===== config.mk =====
export PLATFORM = ihp-sg13g2
export DESIGN_NAME = shift_sequencer
export DESIGN_NICKNAME = d
export VERILOG_FILES = /design/src/rtl/shift_pkg.sv /design/src/rtl/shift_step_unit.sv /design/src/rtl/shift_sequencer.sv
export SDC_FILE = /design/constraint.sdc
export NUM_CORES = 1
export LEC_CHECK = 0
export BUFFER_PORTS_ARGS = -buffer_cell sg13g2_buf_1
export CAP_MARGIN = 10
export CORE_AREA = 20 20 83 86
export CTS_BUF_LIST = sg13g2_buf_4
export CTS_CLUSTER_DIAMETER = 200
export DETAILED_ROUTE_END_ITERATION = 10
export DIE_AREA = 0 0 103 106
export PLACE_DENSITY_LB_ADDON = 0.08
export SLEW_MARGIN = 20
export SYNTH_ARGS = -nofsm -noshare
export SYNTH_HDL_FRONTEND = slang
export SYNTH_HIERARCHICAL = 1
export SYNTH_SLANG_ARGS = --single-unit

===== constraint.sdc =====
create_clock -name clk -period 3.08 [get_ports clk]
set_clock_uncertainty 0.1 [all_clocks]
set_input_delay 0.308 -clock clk [delete_from_list [all_inputs] [get_ports clk]]
set_output_delay 0.308 -clock clk [all_outputs]
set_load 0.02 [all_outputs]

===== src/rtl/shift_pkg.sv =====
// Shared types and width constants for the shift sequencer and its step unit.
package shift_pkg;

  localparam int unsigned DefaultDataW = 8;
  localparam int unsigned DefaultCntW  = 4;

  // Encodings match the opcode port.
  typedef enum logic [1:0] {
    OpShl = 2'b00,
    OpShr = 2'b01,
    OpRol = 2'b10,
    OpRor = 2'b11
  } shift_op_t;

  typedef enum logic [1:0] {
    StIdle  = 2'b00,
    StShift = 2'b01,
    StFin   = 2'b10
  } seq_state_t;

  // True for the opcodes that shift in zeros rather than wrap around.
  function automatic logic is_logical(input shift_op_t op);
    return (op == OpShl) || (op == OpShr);
  endfunction

endpackage


===== src/rtl/shift_step_unit.sv =====
// Combinational single-position shift/rotate with carry-out of the bit moved out.
module shift_step_unit
  import shift_pkg::*;
#(
  parameter int unsigned DATA_W = DefaultDataW
) (
  input  logic [DATA_W-1:0] work,
  input  shift_op_t         op,
  output logic [DATA_W-1:0] work_next,
  output logic              carry
);

  // One step of the selected operation.
  always_comb begin
    work_next = work;
    carry     = 1'b0;
    unique case (op)
      OpShl: begin
        work_next = {work[DATA_W-2:0], 1'b0};
        carry     = work[DATA_W-1];
      end
      OpShr: begin
        work_next = {1'b0, work[DATA_W-1:1]};
        carry     = work[0];
      end
      OpRol: begin
        work_next = {work[DATA_W-2:0], work[DATA_W-1]};
        carry     = work[DATA_W-1];
      end
      OpRor: begin
        work_next = {work[0], work[DATA_W-1:1]};
        carry     = work[0];
      end
      default: begin
        work_next = work;
        carry     = 1'b0;
      end
    endcase
  end

endmodule


===== src/rtl/shift_sequencer.sv =====
// Multicycle shift/rotate controller: one bit position per clock, start/busy/done
// handshake, Z/C flags held from completion until the next accepted start.
// Optional build macro SHIFT_EARLY_EXIT_EN: logical shifts of an all-zero working
// value finish immediately (same result and flags, shorter latency).
module shift_sequencer
  import shift_pkg::*;
#(
  parameter int unsigned DATA_W = DefaultDataW,
  parameter int unsigned CNT_W  = DefaultCntW
) (
  input  logic              clk,
  input  logic              rst,
  input  logic              start,
  input  logic [1:0]        opcode,
  input  logic [DATA_W-1:0] data_in,
  input  logic [CNT_W-1:0]  shift_count,
  output logic              busy,
  output logic              done,
  output logic [DATA_W-1:0] shift_out,
  output logic              Z,
  output logic              C
);

  seq_state_t        state_q;
  shift_op_t         op_q;
  logic [DATA_W-1:0] work_q;
  logic [CNT_W-1:0]  rem_q;
  logic              z_q;
  logic              c_q;
  logic              done_q;
  logic              busy_q;

  logic [DATA_W-1:0] step_work;
  logic              step_carry;
  logic              early_exit;

  shift_step_unit #(
    .DATA_W (DATA_W)
  ) u_step (
    .work      (work_q),
    .op        (op_q),
    .work_next (step_work),
    .carry     (step_carry)
  );

`ifdef SHIFT_EARLY_EXIT_EN
  // A zero operand stays zero under logical shifts, and every further carry is 0.
  assign early_exit = is_logical(op_q) && (work_q == '0);
`else
  assign early_exit = 1'b0;
`endif

  // Sequencer FSM with registered datapath, flags and handshake outputs.
  always_ff @(posedge clk) begin
    if (rst) begin
      state_q <= StIdle;
      op_q    <= OpShl;
      work_q  <= '0;
      rem_q   <= '0;
      z_q     <= 1'b0;
      c_q     <= 1'b0;
      done_q  <= 1'b0;
      busy_q  <= 1'b0;
    end else begin
      done_q <= 1'b0;
      unique case (state_q)
        StIdle: begin
          if (start) begin
            work_q <= data_in;
            op_q   <= shift_op_t'(opcode);
            rem_q  <= shift_count;
            c_q    <= 1'b0;
            busy_q <= 1'b1;
            if (shift_count != '0) begin
              state_q <= StShift;
            end else begin
              state_q <= StFin;
              done_q  <= 1'b1;
              z_q     <= (data_in == '0);
            end
          end
        end
        StShift: begin
          if (early_exit) begin
            state_q <= StFin;
            done_q  <= 1'b1;
            c_q     <= 1'b0;
            z_q     <= 1'b1;
          end else begin
            work_q <= step_work;
            c_q    <= step_carry;
            rem_q  <= rem_q - 1'b1;
            if (rem_q == CNT_W'(1)) begin
              state_q <= StFin;
              done_q  <= 1'b1;
              z_q     <= (step_work == '0);
            end
          end
        end
        StFin: begin
          // Start is ignored here; return to idle unconditionally.
          state_q <= StIdle;
          busy_q  <= 1'b0;
        end
        default: begin
          state_q <= StIdle;
          busy_q  <= 1'b0;
        end
      endcase
    end
  end

  assign busy      = busy_q;
  assign done      = done_q;
  assign shift_out = work_q;
  assign Z         = z_q;
  assign C         = c_q;

endmodule


==> results of run 1 <==
==> layout make-up <==
| class | count | share of cell area |
|---|---|---|
| tie cells | 20 | 0.05626 |
| clock buffers | 5 | 0.02813 |
| multi-input cells | 105 | 0.4248 |
| flip-flops and latches | 20 | 0.3797 |
| repair buffers | 35 | 0.09845 |
| inverters | 6 | 0.01266 |
==> registers in the layout, indices dropped and copies added (netlist names) <==
name / cells
busy: 1
shift_out: 8
state_q: 2
C: 1
rem_q: 4
done: 1
Z: 1
op_q: 2
==> per-layer routing <==
| layer | vias to the layer above | wire length [um] | track usage |
|---|---|---|---|
| Metal4 | 2 | 132 | 0 |
| Metal5 | - | 2 | 0 |
| Metal2 | 489 | 2301 | 0.1591 |
| Metal3 | 36 | 1836 | 0.08657 |
| Metal1 | 587 | - | - |
==> logic make-up (layout without fill, tap and decap cells) <==
kind of cell	Yosys count	in the layout	synth area share
mux	15	15	0.1223
simple gates	65	65	0.2534
other cells	1	20	0.003239
compound gates	25	25	0.1133
buf+inv	13	46	0.07045
flops	20	20	0.4373
==> layout by cell type (no fill, tap or decap), types with 2 or more instances in the layout <==
| cell | instances |
|---|---|
| and3_1 | 3 |
| nor4_1 | 4 |
| nand2b_1 | 3 |
| or2_1 | 2 |
| tiehi | 20 |
| nor2b_1 | 3 |
| nor2_1 | 26 |
| nand3_1 | 4 |
| nand2_1 | 6 |
| inv_1 | 6 |
| buf_1 | 35 |
| nor3_1 | 10 |
| a221oi_1 | 4 |
| a21oi_1 | 11 |
| buf_4 | 5 |
| mux2_1 | 14 |
| o21ai_1 | 8 |
| dfrbpq_1 | 20 |
==> where the power goes <==
| part | internal [uW] | switching, uW |
|---|---|---|
| Combinational | 48.2 | 60.5 |
| Clock | 59.7 | 58.6 |
| Sequential | 381 | 15.9 |
| Total | 489 | 135 |
==> worst reg2reg max path, stage delays in order, from the launching register on <==
cell,delay [ns]
dfrbpq_1,0.24
buf_1,0.21
mux2_2,0.23
nor4_1,0.14
and2_1,0.12
a221oi_1,0.06
nor3_1,0.11
==> per-stage QoR <==
step	setup WS, ns	cell area (um2)	total power [uW]
2_1_floorplan	1.965	2379	483.4
3_3_place_gp	1.800	2508	507.0
3_5_place_dp	1.762	2508	509.4
4_1_cts	1.751	2580	627.3
5_1_grt	1.628	2580	651.8
6_report	1.743	2580	624.2
==> worst paths after layout <==
path                                            from                   end  cells past startpoint
worst max-delay path            op_q[0]$_SDFFE_PP0P_        Z$_SDFFE_PP0P_                      6
worst min-delay path                       opcode[1]  op_q[1]$_SDFFE_PP0P_                      3
worst max register to register  op_q[0]$_SDFFE_PP0P_        Z$_SDFFE_PP0P_                      6
worst min register to register     busy$_SDFFE_PP0P_     busy$_SDFFE_PP0P_                      2
==> key figures, run 1 <==
STA
  – Slew Limit Fails: 0
  – Pins over their fanout limit: 0
  – Final number of setup-violating endpoints: 0
  – Fin. Hold Viols: 0
  – Final TNS setup: 0 ns
  – Fmax: 0.7481 GHz
  – WHS: 0.1836 ns
  – Slew @ Worst Pin: 0.2893 ns
  – Slew headroom: 0.8846
  – Period minus WS final: 1.337 ns
  – RSZ-0062 raised after global routing: false
  – Fin crit share: 0.4340

Finish
  – Layout fillers: 197
  – Final-stage net count: 210
  – Area of the multi-input gates: 1096 um2
  – Non-Filler Instances: 191
  – Area grow syn2layout: 15.14%
  – # diodes: 0
  – Fraction of layout cells with a size suffix above 1: 0.04712
  – FF+latch area: 979.8 um2
  – Core Util, Final: 0.6837

Floorplanning
  – Placeable Area: 3774 um2
  – Initial core utilization: 0.5938
  – Rows: 16
  – I/O Pins: 29
  – Die height: 106 um
  – Total die area: 10920 um2
  – Die span in x: 103 um
  – Tapcell count: 0

CTS
  – Post-CTS Setup Bufs: 0
  – Clk sinks: 20
  – Clock buffer depth: 2
  – CTS clk-pin slew, worst paths: 0.04 ns
  – Root buffer cell: buf_4
  – Post_cts resized: 0
  – Latest clock arrival within the worst-skew pair: 0.19 ns
  – Hold_buf cts: 0
  – CTS tree: built
  – H-tree levels: 2
  – Cts bufs inserted: 5

Synthesis
  – Top-area cell type share of the netlist area: 0.4373
  – Mapped Area: 2241 um2
  – Synth top cells by count: nor2_1, dfrbpq_1, mux2_1
  – Area contributors post-synth: dfrbpq_1, mux2_1, nor2_1, a21oi_1, nor3_1
  – Synth Flop Type: dfrbpq_1
  – Yosys top cell by area: dfrbpq_1
  – Yosys Warn Count: 4
  – Syn avg cell area: 16.12 um2
  – Synth Register Bits: 20
  – Synth unique cells: 27
  – Post-synthesis sequential area ratio: 0.4373
  – Top-count cell post-synth: nor2_1
  – Gate Count Post-Synth: 139

Power
  – Cell Pwr Density: 241.9 nW/um2
  – Leak pwr: 0.08555 uW
  – Maximum VDD drop: 2277 uV

GRT
  – Gr ovfl total: 0
  – Vias in the first global route: 1119
  – Initial antenna violation count: 0
  – Tot GR Track Use: 0.05866
  – Largest net degree at the start of global routing: 9
  – First-pass GRT wire length: 6962 um

Route
  – Initial DRC count: 109
  – Via density: 5.832
  – Drt pass-1 iters: 4
  – Antenna viol nets, final: 0
  – Wirelength, routed: 4272 um
  – Via count: 1114
  – Residual DRC: 0
  – Avg WL per Cell: 22.37 um

Setup path
  – Setup CP Type: flop to flop
  – CP cell instances: buf_1 -> mux2_2 -> nor4_1 -> and2_1 -> a221oi_1 -> nor3_1
  – CP arrival: 1.30 ns
  – Crit-path leading delay family: simple AND/OR/NAND/NOR gates
  – CP Buf/Inv Count: 1
  – Startpoint types: flop
  – Peak fanout along the critical path: 7
  – Critical Path RT: 3.04 ns
  – Flop-to-flop setup slack: 1.74 ns
  – Worst stage delay on the critical path: 0.24 ns
  – CP Capture Type: flop
  – Slowest CP cell: dfrbpq_1

Run status
  – Outcome: completed

Placement
  – I/O Buffers: 28
  – Placer congestion estimate: 0.5528
  – Dpl cells: 186
  – DP HPWL: 3415 um

Flow run
  – Max-capacitance violation count: 0

Min path
  – Hold WC Path Type: input port to flop
Power figures use the tool's default switching activity.
==> run 2, diff against run 1 <==
Settings changed: CORE_AREA 20 20 83 86 to not set, CORE_MARGIN set to 20, CORE_UTILIZATION set to 51, DIE_AREA 0 0 103 106 to not set.
Clock period 3.08 ns to 1.2 ns, I/O delays scaled along.
==> key figures, run 2 (synthesis results as in run 1) <==
Route
  – Wirelength, routed: 4223 um (was 4272 um)
  – Via density: 5.445 (was 5.832)
  – Avg WL per Cell: 21.12 um (was 22.37 um)
  – Antenna viol nets, final: 0 (unchanged)
  – Drt pass-1 iters: 4 (unchanged)
  – Via count: 1089 (was 1114)
  – Initial DRC count: 32 (was 109)
  – Residual DRC: 0 (unchanged)

Finish
  – Commonest non-fill, non-tap cell in the layout: buf_1 (unchanged)
  – Area grow syn2layout: 20.16% (was 15.14%)
  – FF+latch area: 979.8 um2 (unchanged)
  – Core Util, Final: 0.6770 (was 0.6837)
  – Final-stage net count: 219 (was 210)
  – Fraction of layout cells with a size suffix above 1: 0.06000 (was 0.04712)
  – Area of the multi-input gates: 1107 um2 (was 1096 um2)
  – Most frequent cells in the layout: buf_1, nor2_1, dfrbpq_1, tiehi, mux2_1 (unchanged)
  – Non-Filler Instances: 200 (was 191)
  – # diodes: 0 (unchanged)
  – Layout fillers: 203 (was 197)
  – Max reg flops: 8 (unchanged)

GRT
  – Largest net degree at the start of global routing: 9 (unchanged)
  – First-pass GRT wire length: 6717 um (was 6962 um)
  – Layer with the highest usage: Metal2 (unchanged)
  – Initial antenna violation count: 0 (unchanged)
  – Vias in the first global route: 1134 (was 1119)
  – Gr ovfl total: 0 (unchanged)
  – Metal2 Resource Use GR: 0.1371 (was 0.1591)
  – GR Layer Usage Metal4: 0 (unchanged)
  – Metal3 Use GR: 0.08953 (was 0.08657)
  – Tot GR Track Use: 0.05518 (was 0.05866)

Placement
  – DP HPWL: 3442 um (was 3415 um)
  – Dpl cells: 193 (was 186)
  – I/O Buffers: 28 (unchanged)
  – Placer congestion estimate: 0.4776 (was 0.5528)
  – Placement Setup Slack: 0.09110 ns (was 1.762 ns)

STA
  – Setup ws final: 0.08612 ns (was 1.743 ns)
  – Fin. Hold Viols: 0 (unchanged)
  – Fin crit share: 0.9282 (was 0.4340)
  – Fmax: 0.8978 GHz (was 0.7481 GHz)
  – Final number of setup-violating endpoints: 0 (unchanged)
  – Slew Limit Fails: 0 (unchanged)
  – WHS: 0.06222 ns (was 0.1836 ns)
  – Slew @ Worst Pin: 0.2754 ns (was 0.2893 ns)
  – Slew headroom: 0.8901 (was 0.8846)
  – Period minus WS final: 1.114 ns (was 1.337 ns)
  – Pins over their fanout limit: 0 (unchanged)
  – RSZ-0062 raised after global routing: false (unchanged)
  – Final TNS setup: 0 ns (unchanged)

Min path
  – Hold WC Path Type: input port to flop (unchanged)
  – Hold wc startpoint: rst (was opcode[1])

CTS
  – H-tree levels: 2 (unchanged)
  – Clk sinks: 20 (unchanged)
  – CTS clk-pin slew, worst paths: 0.04 ns (about the same)
  – Latest clock arrival within the worst-skew pair: 0.19 ns (about the same)
  – Clock buffer depth: 2 (unchanged)
  – Cts bufs inserted: 5 (unchanged)
  – Root buffer cell: buf_4 (unchanged)
  – CTS tree: built (unchanged)

Setup path
  – CP arrival: 1.07 ns (was 1.30 ns)
  – Setup CP Type: flop to flop (unchanged)
  – Reg2Reg Depth: 6 (unchanged)
  – Startpoint types: flop (unchanged)
  – R2r endpoint: Z$_SDFFE_PP0P_ (unchanged)
  – Slowest CP cell: dfrbpq_1 (unchanged)
  – Critical Path RT: 1.16 ns (was 3.04 ns)
  – CP endpoint: Z$_SDFFE_PP0P_ (unchanged)
  – Crit-path leading delay family: simple AND/OR/NAND/NOR gates (unchanged)
  – WP depth: 6 (unchanged)
  – Worst stage delay on the critical path: 0.20 ns (was 0.24 ns)
  – Critical Path Source: op_q[0]$_SDFFE_PP0P_ (unchanged)
  – Worst R2R Start: op_q[0]$_SDFFE_PP0P_ (unchanged)
  – CP Capture Type: flop (unchanged)
  – CP cell instances: buf_8 -> mux2_1 -> nor4_1 -> and2_1 -> a221oi_1 -> nor3_1 (was buf_1 -> mux2_2 -> nor4_1 -> and2_1 -> a221oi_1 -> nor3_1)
  – Peak fanout along the critical path: 8 (was 7)
  – CP Buf/Inv Count: 1 (unchanged)
  – Flop-to-flop setup slack: 0.09 ns (was 1.74 ns)

Flow run
  – Max-capacitance violation count: 0 (unchanged)

Power
  – Maximum VDD drop: 4928 uV (was 2277 uV)
  – Leak pwr: 0.09270 uW (was 0.08555 uW)
  – Cell Pwr Density: 599.9 nW/um2 (was 241.9 nW/um2)

Floorplanning
  – Die height: 106.3 um (was 106 um)
  – Die span in x: 106.3 um (was 103 um)
  – Total die area: 11300 um2 (was 10920 um2)
  – Tapcell count: 0 (unchanged)
  – Placeable Area: 3977 um2 (was 3774 um2)
  – Initial core utilization: 0.5634 (was 0.5938)
  – Rows: 16 (unchanged)
  – I/O Pins: 29 (unchanged)

Run status
  – Outcome: completed (unchanged)
[run 2: cell types whose count changed in the layout (fill, tap and decap cells not counted)]
cell | before | now
buf_8 | 0 | 1
buf_1 | 35 | 40
buf_2 | 0 | 1
nor4_1 | 4 | 3
nor4_2 | 1 | 2
dlygate4sd3_1 | 0 | 2
[run 2: where the power goes]
group	switching, uW	internal, uW
clock	143	153
combinational	162	139
sequential	38.9	979
[run 2: area by class of cell]
class | instances | area share
multi-input combinational | 105 | 0.4111
sequential | 20 | 0.3639
timing repair buffer | 44 | 0.1321
tie | 20 | 0.05391
clock buffer | 5 | 0.02695
inverter | 6 | 0.01213
[run 2: worst min path at each step]
stage	end	slack [ns]	cells past startpoint
6_report	rem_q[2]$_SDFFE_PP0P_	0.06	2
5_1_grt	rem_q[2]$_SDFFE_PP0P_	0.07	2
4_1_cts	rem_q[2]$_SDFFE_PP0P_	0.06	2
3_5_place_dp	busy$_SDFFE_PP0P_	0.18	2
3_3_place_gp	busy$_SDFFE_PP0P_	0.18	2
2_1_floorplan	op_q[0]$_SDFFE_PP0P_	0.13	2
[run 2: metrics by stage]
step                      cell area [um2]  power, uW
final                                2693       1615
after global routing                 2693       1689
after CTS                            2682       1617
after detailed placement             2576       1319
after global placement               2576       1312
after floorplan                      2379       1241
[run 2: timing repair]
item / in CTS / in global routing
hold buffers: 2 / 0
endpoints found under the hold margin: 2 / 0
setup endpoints to repair: 0 / 1
resized for setup: 0 / 1
setup buffers: 0 / 0
[run 2: worst register-to-register path: cells and delay by family (launching register included)]
family | cells | stage delay, ns
flip-flops | 1 | 0.20
multiplexers | 1 | 0.17
AND/OR/NAND/NOR | 3 | 0.37
buffers and inverters | 1 | 0.09
AO/OA/AOI/OAI | 1 | 0.06
[run 2: metal layers]
| metal | vias up | wire length, um |
|---|---|---|
| Metal4 | 0 | 52 |
| Metal5 | - | 0 |
| Metal3 | 12 | 1849 |
| Metal2 | 471 | 2321 |
| Metal1 | 606 | - |
==> run 3, diff against run 2 <==
Settings changed: CTS_BUF_LIST sg13g2_buf_4 to sg13g2_buf_4 sg13g2_buf_8, PLACE_DENSITY set to 0.9, PLACE_DENSITY_LB_ADDON 0.08 to not set.
==> key figures, run 3 (synthesis results as in run 1) <==
Finish
  – FF+latch area: 981.6 um2 (was 979.8 um2)
  – Commonest non-fill, non-tap cell in the layout: buf_1 (unchanged)
  – Layout fillers: 197 (was 203)
  – # diodes: 0 (unchanged)
  – Most frequent cells in the layout: buf_1, nor2_1, tiehi, dfrbpq_1, mux2_1 (was buf_1, nor2_1, dfrbpq_1, tiehi, mux2_1)
  – Max reg flops: 8 (unchanged)
  – Final-stage net count: 220 (was 219)
  – Fraction of layout cells with a size suffix above 1: 0.07960 (was 0.06000)
  – Area grow syn2layout: 21.21% (was 20.16%)
  – Core Util, Final: 0.6829 (was 0.6770)
  – Area of the multi-input gates: 1118 um2 (was 1107 um2)

CTS
  – Clock buffer depth: 2 (unchanged)
  – Cts bufs inserted: 5 (unchanged)
  – CTS clk-pin slew, worst paths: 0.04 ns (about the same)
  – Clk sinks: 20 (unchanged)
  – CTS tree: built (unchanged)
  – Latest clock arrival within the worst-skew pair: 0.19 ns (about the same)
  – Root buffer cell: buf_4 (unchanged)
  – H-tree levels: 2 (unchanged)

STA
  – RSZ-0062 raised after global routing: true (was false)
  – Fin. Hold Viols: 0 (unchanged)
  – WHS: 0.02331 ns (was 0.06222 ns)
  – Setup ws final: 0.03937 ns (was 0.08612 ns)
  – Pins over their fanout limit: 0 (unchanged)
  – Slew Limit Fails: 0 (unchanged)
  – Fin crit share: 0.9672 (was 0.9282)
  – Slew @ Worst Pin: 0.2326 ns (was 0.2754 ns)
  – Slew headroom: 0.9072 (was 0.8901)
  – Final number of setup-violating endpoints: 0 (unchanged)
  – Fmax: 0.8616 GHz (was 0.8978 GHz)
  – Period minus WS final: 1.161 ns (was 1.114 ns)

Run status
  – Outcome: completed (unchanged)

Floorplanning
  – Tapcell count: 0 (unchanged)
  – I/O Pins: 29 (unchanged)
  – Placeable Area: 3977 um2 (unchanged)
  – Die span in x: 106.3 um (unchanged)
  – Rows: 16 (unchanged)
  – Initial core utilization: 0.5634 (unchanged)
  – Die height: 106.3 um (unchanged)
  – Total die area: 11300 um2 (unchanged)

Route
  – Drt pass-1 iters: 4 (unchanged)
  – Antenna viol nets, final: 0 (unchanged)
  – Wirelength, routed: 4880 um (was 4223 um)
  – Via density: 6.174 (was 5.445)
  – Via count: 1241 (was 1089)
  – Metal3 wire length: 1819 um (was 1849 um)
  – Metal4 WL: 423 um (was 52 um)
  – Initial DRC count: 119 (was 32)
  – Residual DRC: 0 (unchanged)
  – Avg WL per Cell: 24.28 um (was 21.12 um)
  – WL Metal2: 2636 um (was 2321 um)

Min path
  – Hold WC Path Type: input port to flop (unchanged)

Setup path
  – CP endpoint: Z$_SDFFE_PP0P_ (unchanged)
  – Startpoint types: flop (unchanged)
  – Setup CP Type: flop to flop (unchanged)
  – Critical Path Source: op_q[0]$_SDFFE_PP0P_ (unchanged)
  – CP Capture Type: flop (unchanged)
  – R2r endpoint: Z$_SDFFE_PP0P_ (unchanged)
  – CP arrival: 1.12 ns (was 1.07 ns)
  – Worst R2R Start: op_q[0]$_SDFFE_PP0P_ (unchanged)
  – Flop-to-flop setup slack: 0.04 ns (was 0.09 ns)
  – Critical Path RT: 1.16 ns (about the same)
  – Peak fanout along the critical path: 5 (was 8)
  – Reg2Reg Depth: 6 (unchanged)

Power
  – Post-layout power: 1633 uW (was 1615 uW)
  – Leak pwr: 0.09274 uW (was 0.09270 uW)
  – Maximum VDD drop: 3696 uV (was 4928 uV)
  – Cell Pwr Density: 601.2 nW/um2 (was 599.9 nW/um2)

GRT
  – Vias in the first global route: 1174 (was 1134)
  – Initial antenna violation count: 0 (unchanged)
  – Tot GR Track Use: 0.06397 (was 0.05518)
  – Largest net degree at the start of global routing: 9 (unchanged)
  – Gr ovfl total: 0 (unchanged)
  – First-pass GRT wire length: 7646 um (was 6717 um)

Placement
  – I/O Buffers: 28 (unchanged)
  – DP HPWL: 3849 um (was 3442 um)
  – Placer congestion estimate: 0.5530 (was 0.4776)
  – Placement Setup Slack: -0.08031 ns (was 0.09110 ns)

Flow run
  – Max-capacitance violation count: 0 (unchanged)
run 3: timing repair:
item,CTS,global route
hold endpoints to repair,2,0
gates resized for setup,3,2
hold buffers,2,0
endpoints found under the setup margin,1,9
setup buffers,0,3
pin swaps,0,4
run 3: how the worst min path moves through the flow:
stage | startpoint | end | slack [ns] | depth (start not counted)
after global placement | busy$_SDFFE_PP0P_ | busy$_SDFFE_PP0P_ | 0.18 | 2
after CTS | rst | C$_SDFFE_PP0P_ | 0.02 | 2
after global routing | rst | C$_SDFFE_PP0P_ | 0.02 | 2
after detailed placement | busy$_SDFFE_PP0P_ | busy$_SDFFE_PP0P_ | 0.19 | 2
after floorplan | opcode[0] | op_q[0]$_SDFFE_PP0P_ | 0.13 | 2
final | rst | C$_SDFFE_PP0P_ | 0.02 | 2
run 3: power by group:
part	total, uW	internal, uW	switching [uW]
Combinational	322	144	178
Clock	290	153	137
Sequential	1020	980	41.6
run 3: final cells by class:
type / count / area share
clock buffers: 5 / 0.02672
inverters: 6 / 0.01202
multi-input cells: 105 / 0.4115
flip-flops and latches: 20 / 0.3614
tie cells: 20 / 0.05344
repair buffers: 45 / 0.1349
run 3: per-stage QoR:
step                setup TNS [ns]  cells  area (um2)
finish                           0    201        2716
global route              -0.04985    201        2716
CTS                              0    198        2689
detailed placement        -0.08031    191        2560
global placement                 0    191        2560
floorplan                        0    158        2379
run 3: worst max-delay path: stages, from the launching register on:
cell	delay (ns)
dfrbpq_2	0.22
buf_1	0.11
mux2_1	0.20
nor4_2	0.13
and2_1	0.12
a221oi_1	0.07
nor3_1	0.09
run 3: per-layer routing:
layer,track usage,part of all wire,vias to the layer above
Metal1,-,-,607
Metal2,0.1801,0.54,553
Metal3,0.08394,0.37,81
Metal4,0.005272,0.087,0
Metal5,0,0,-
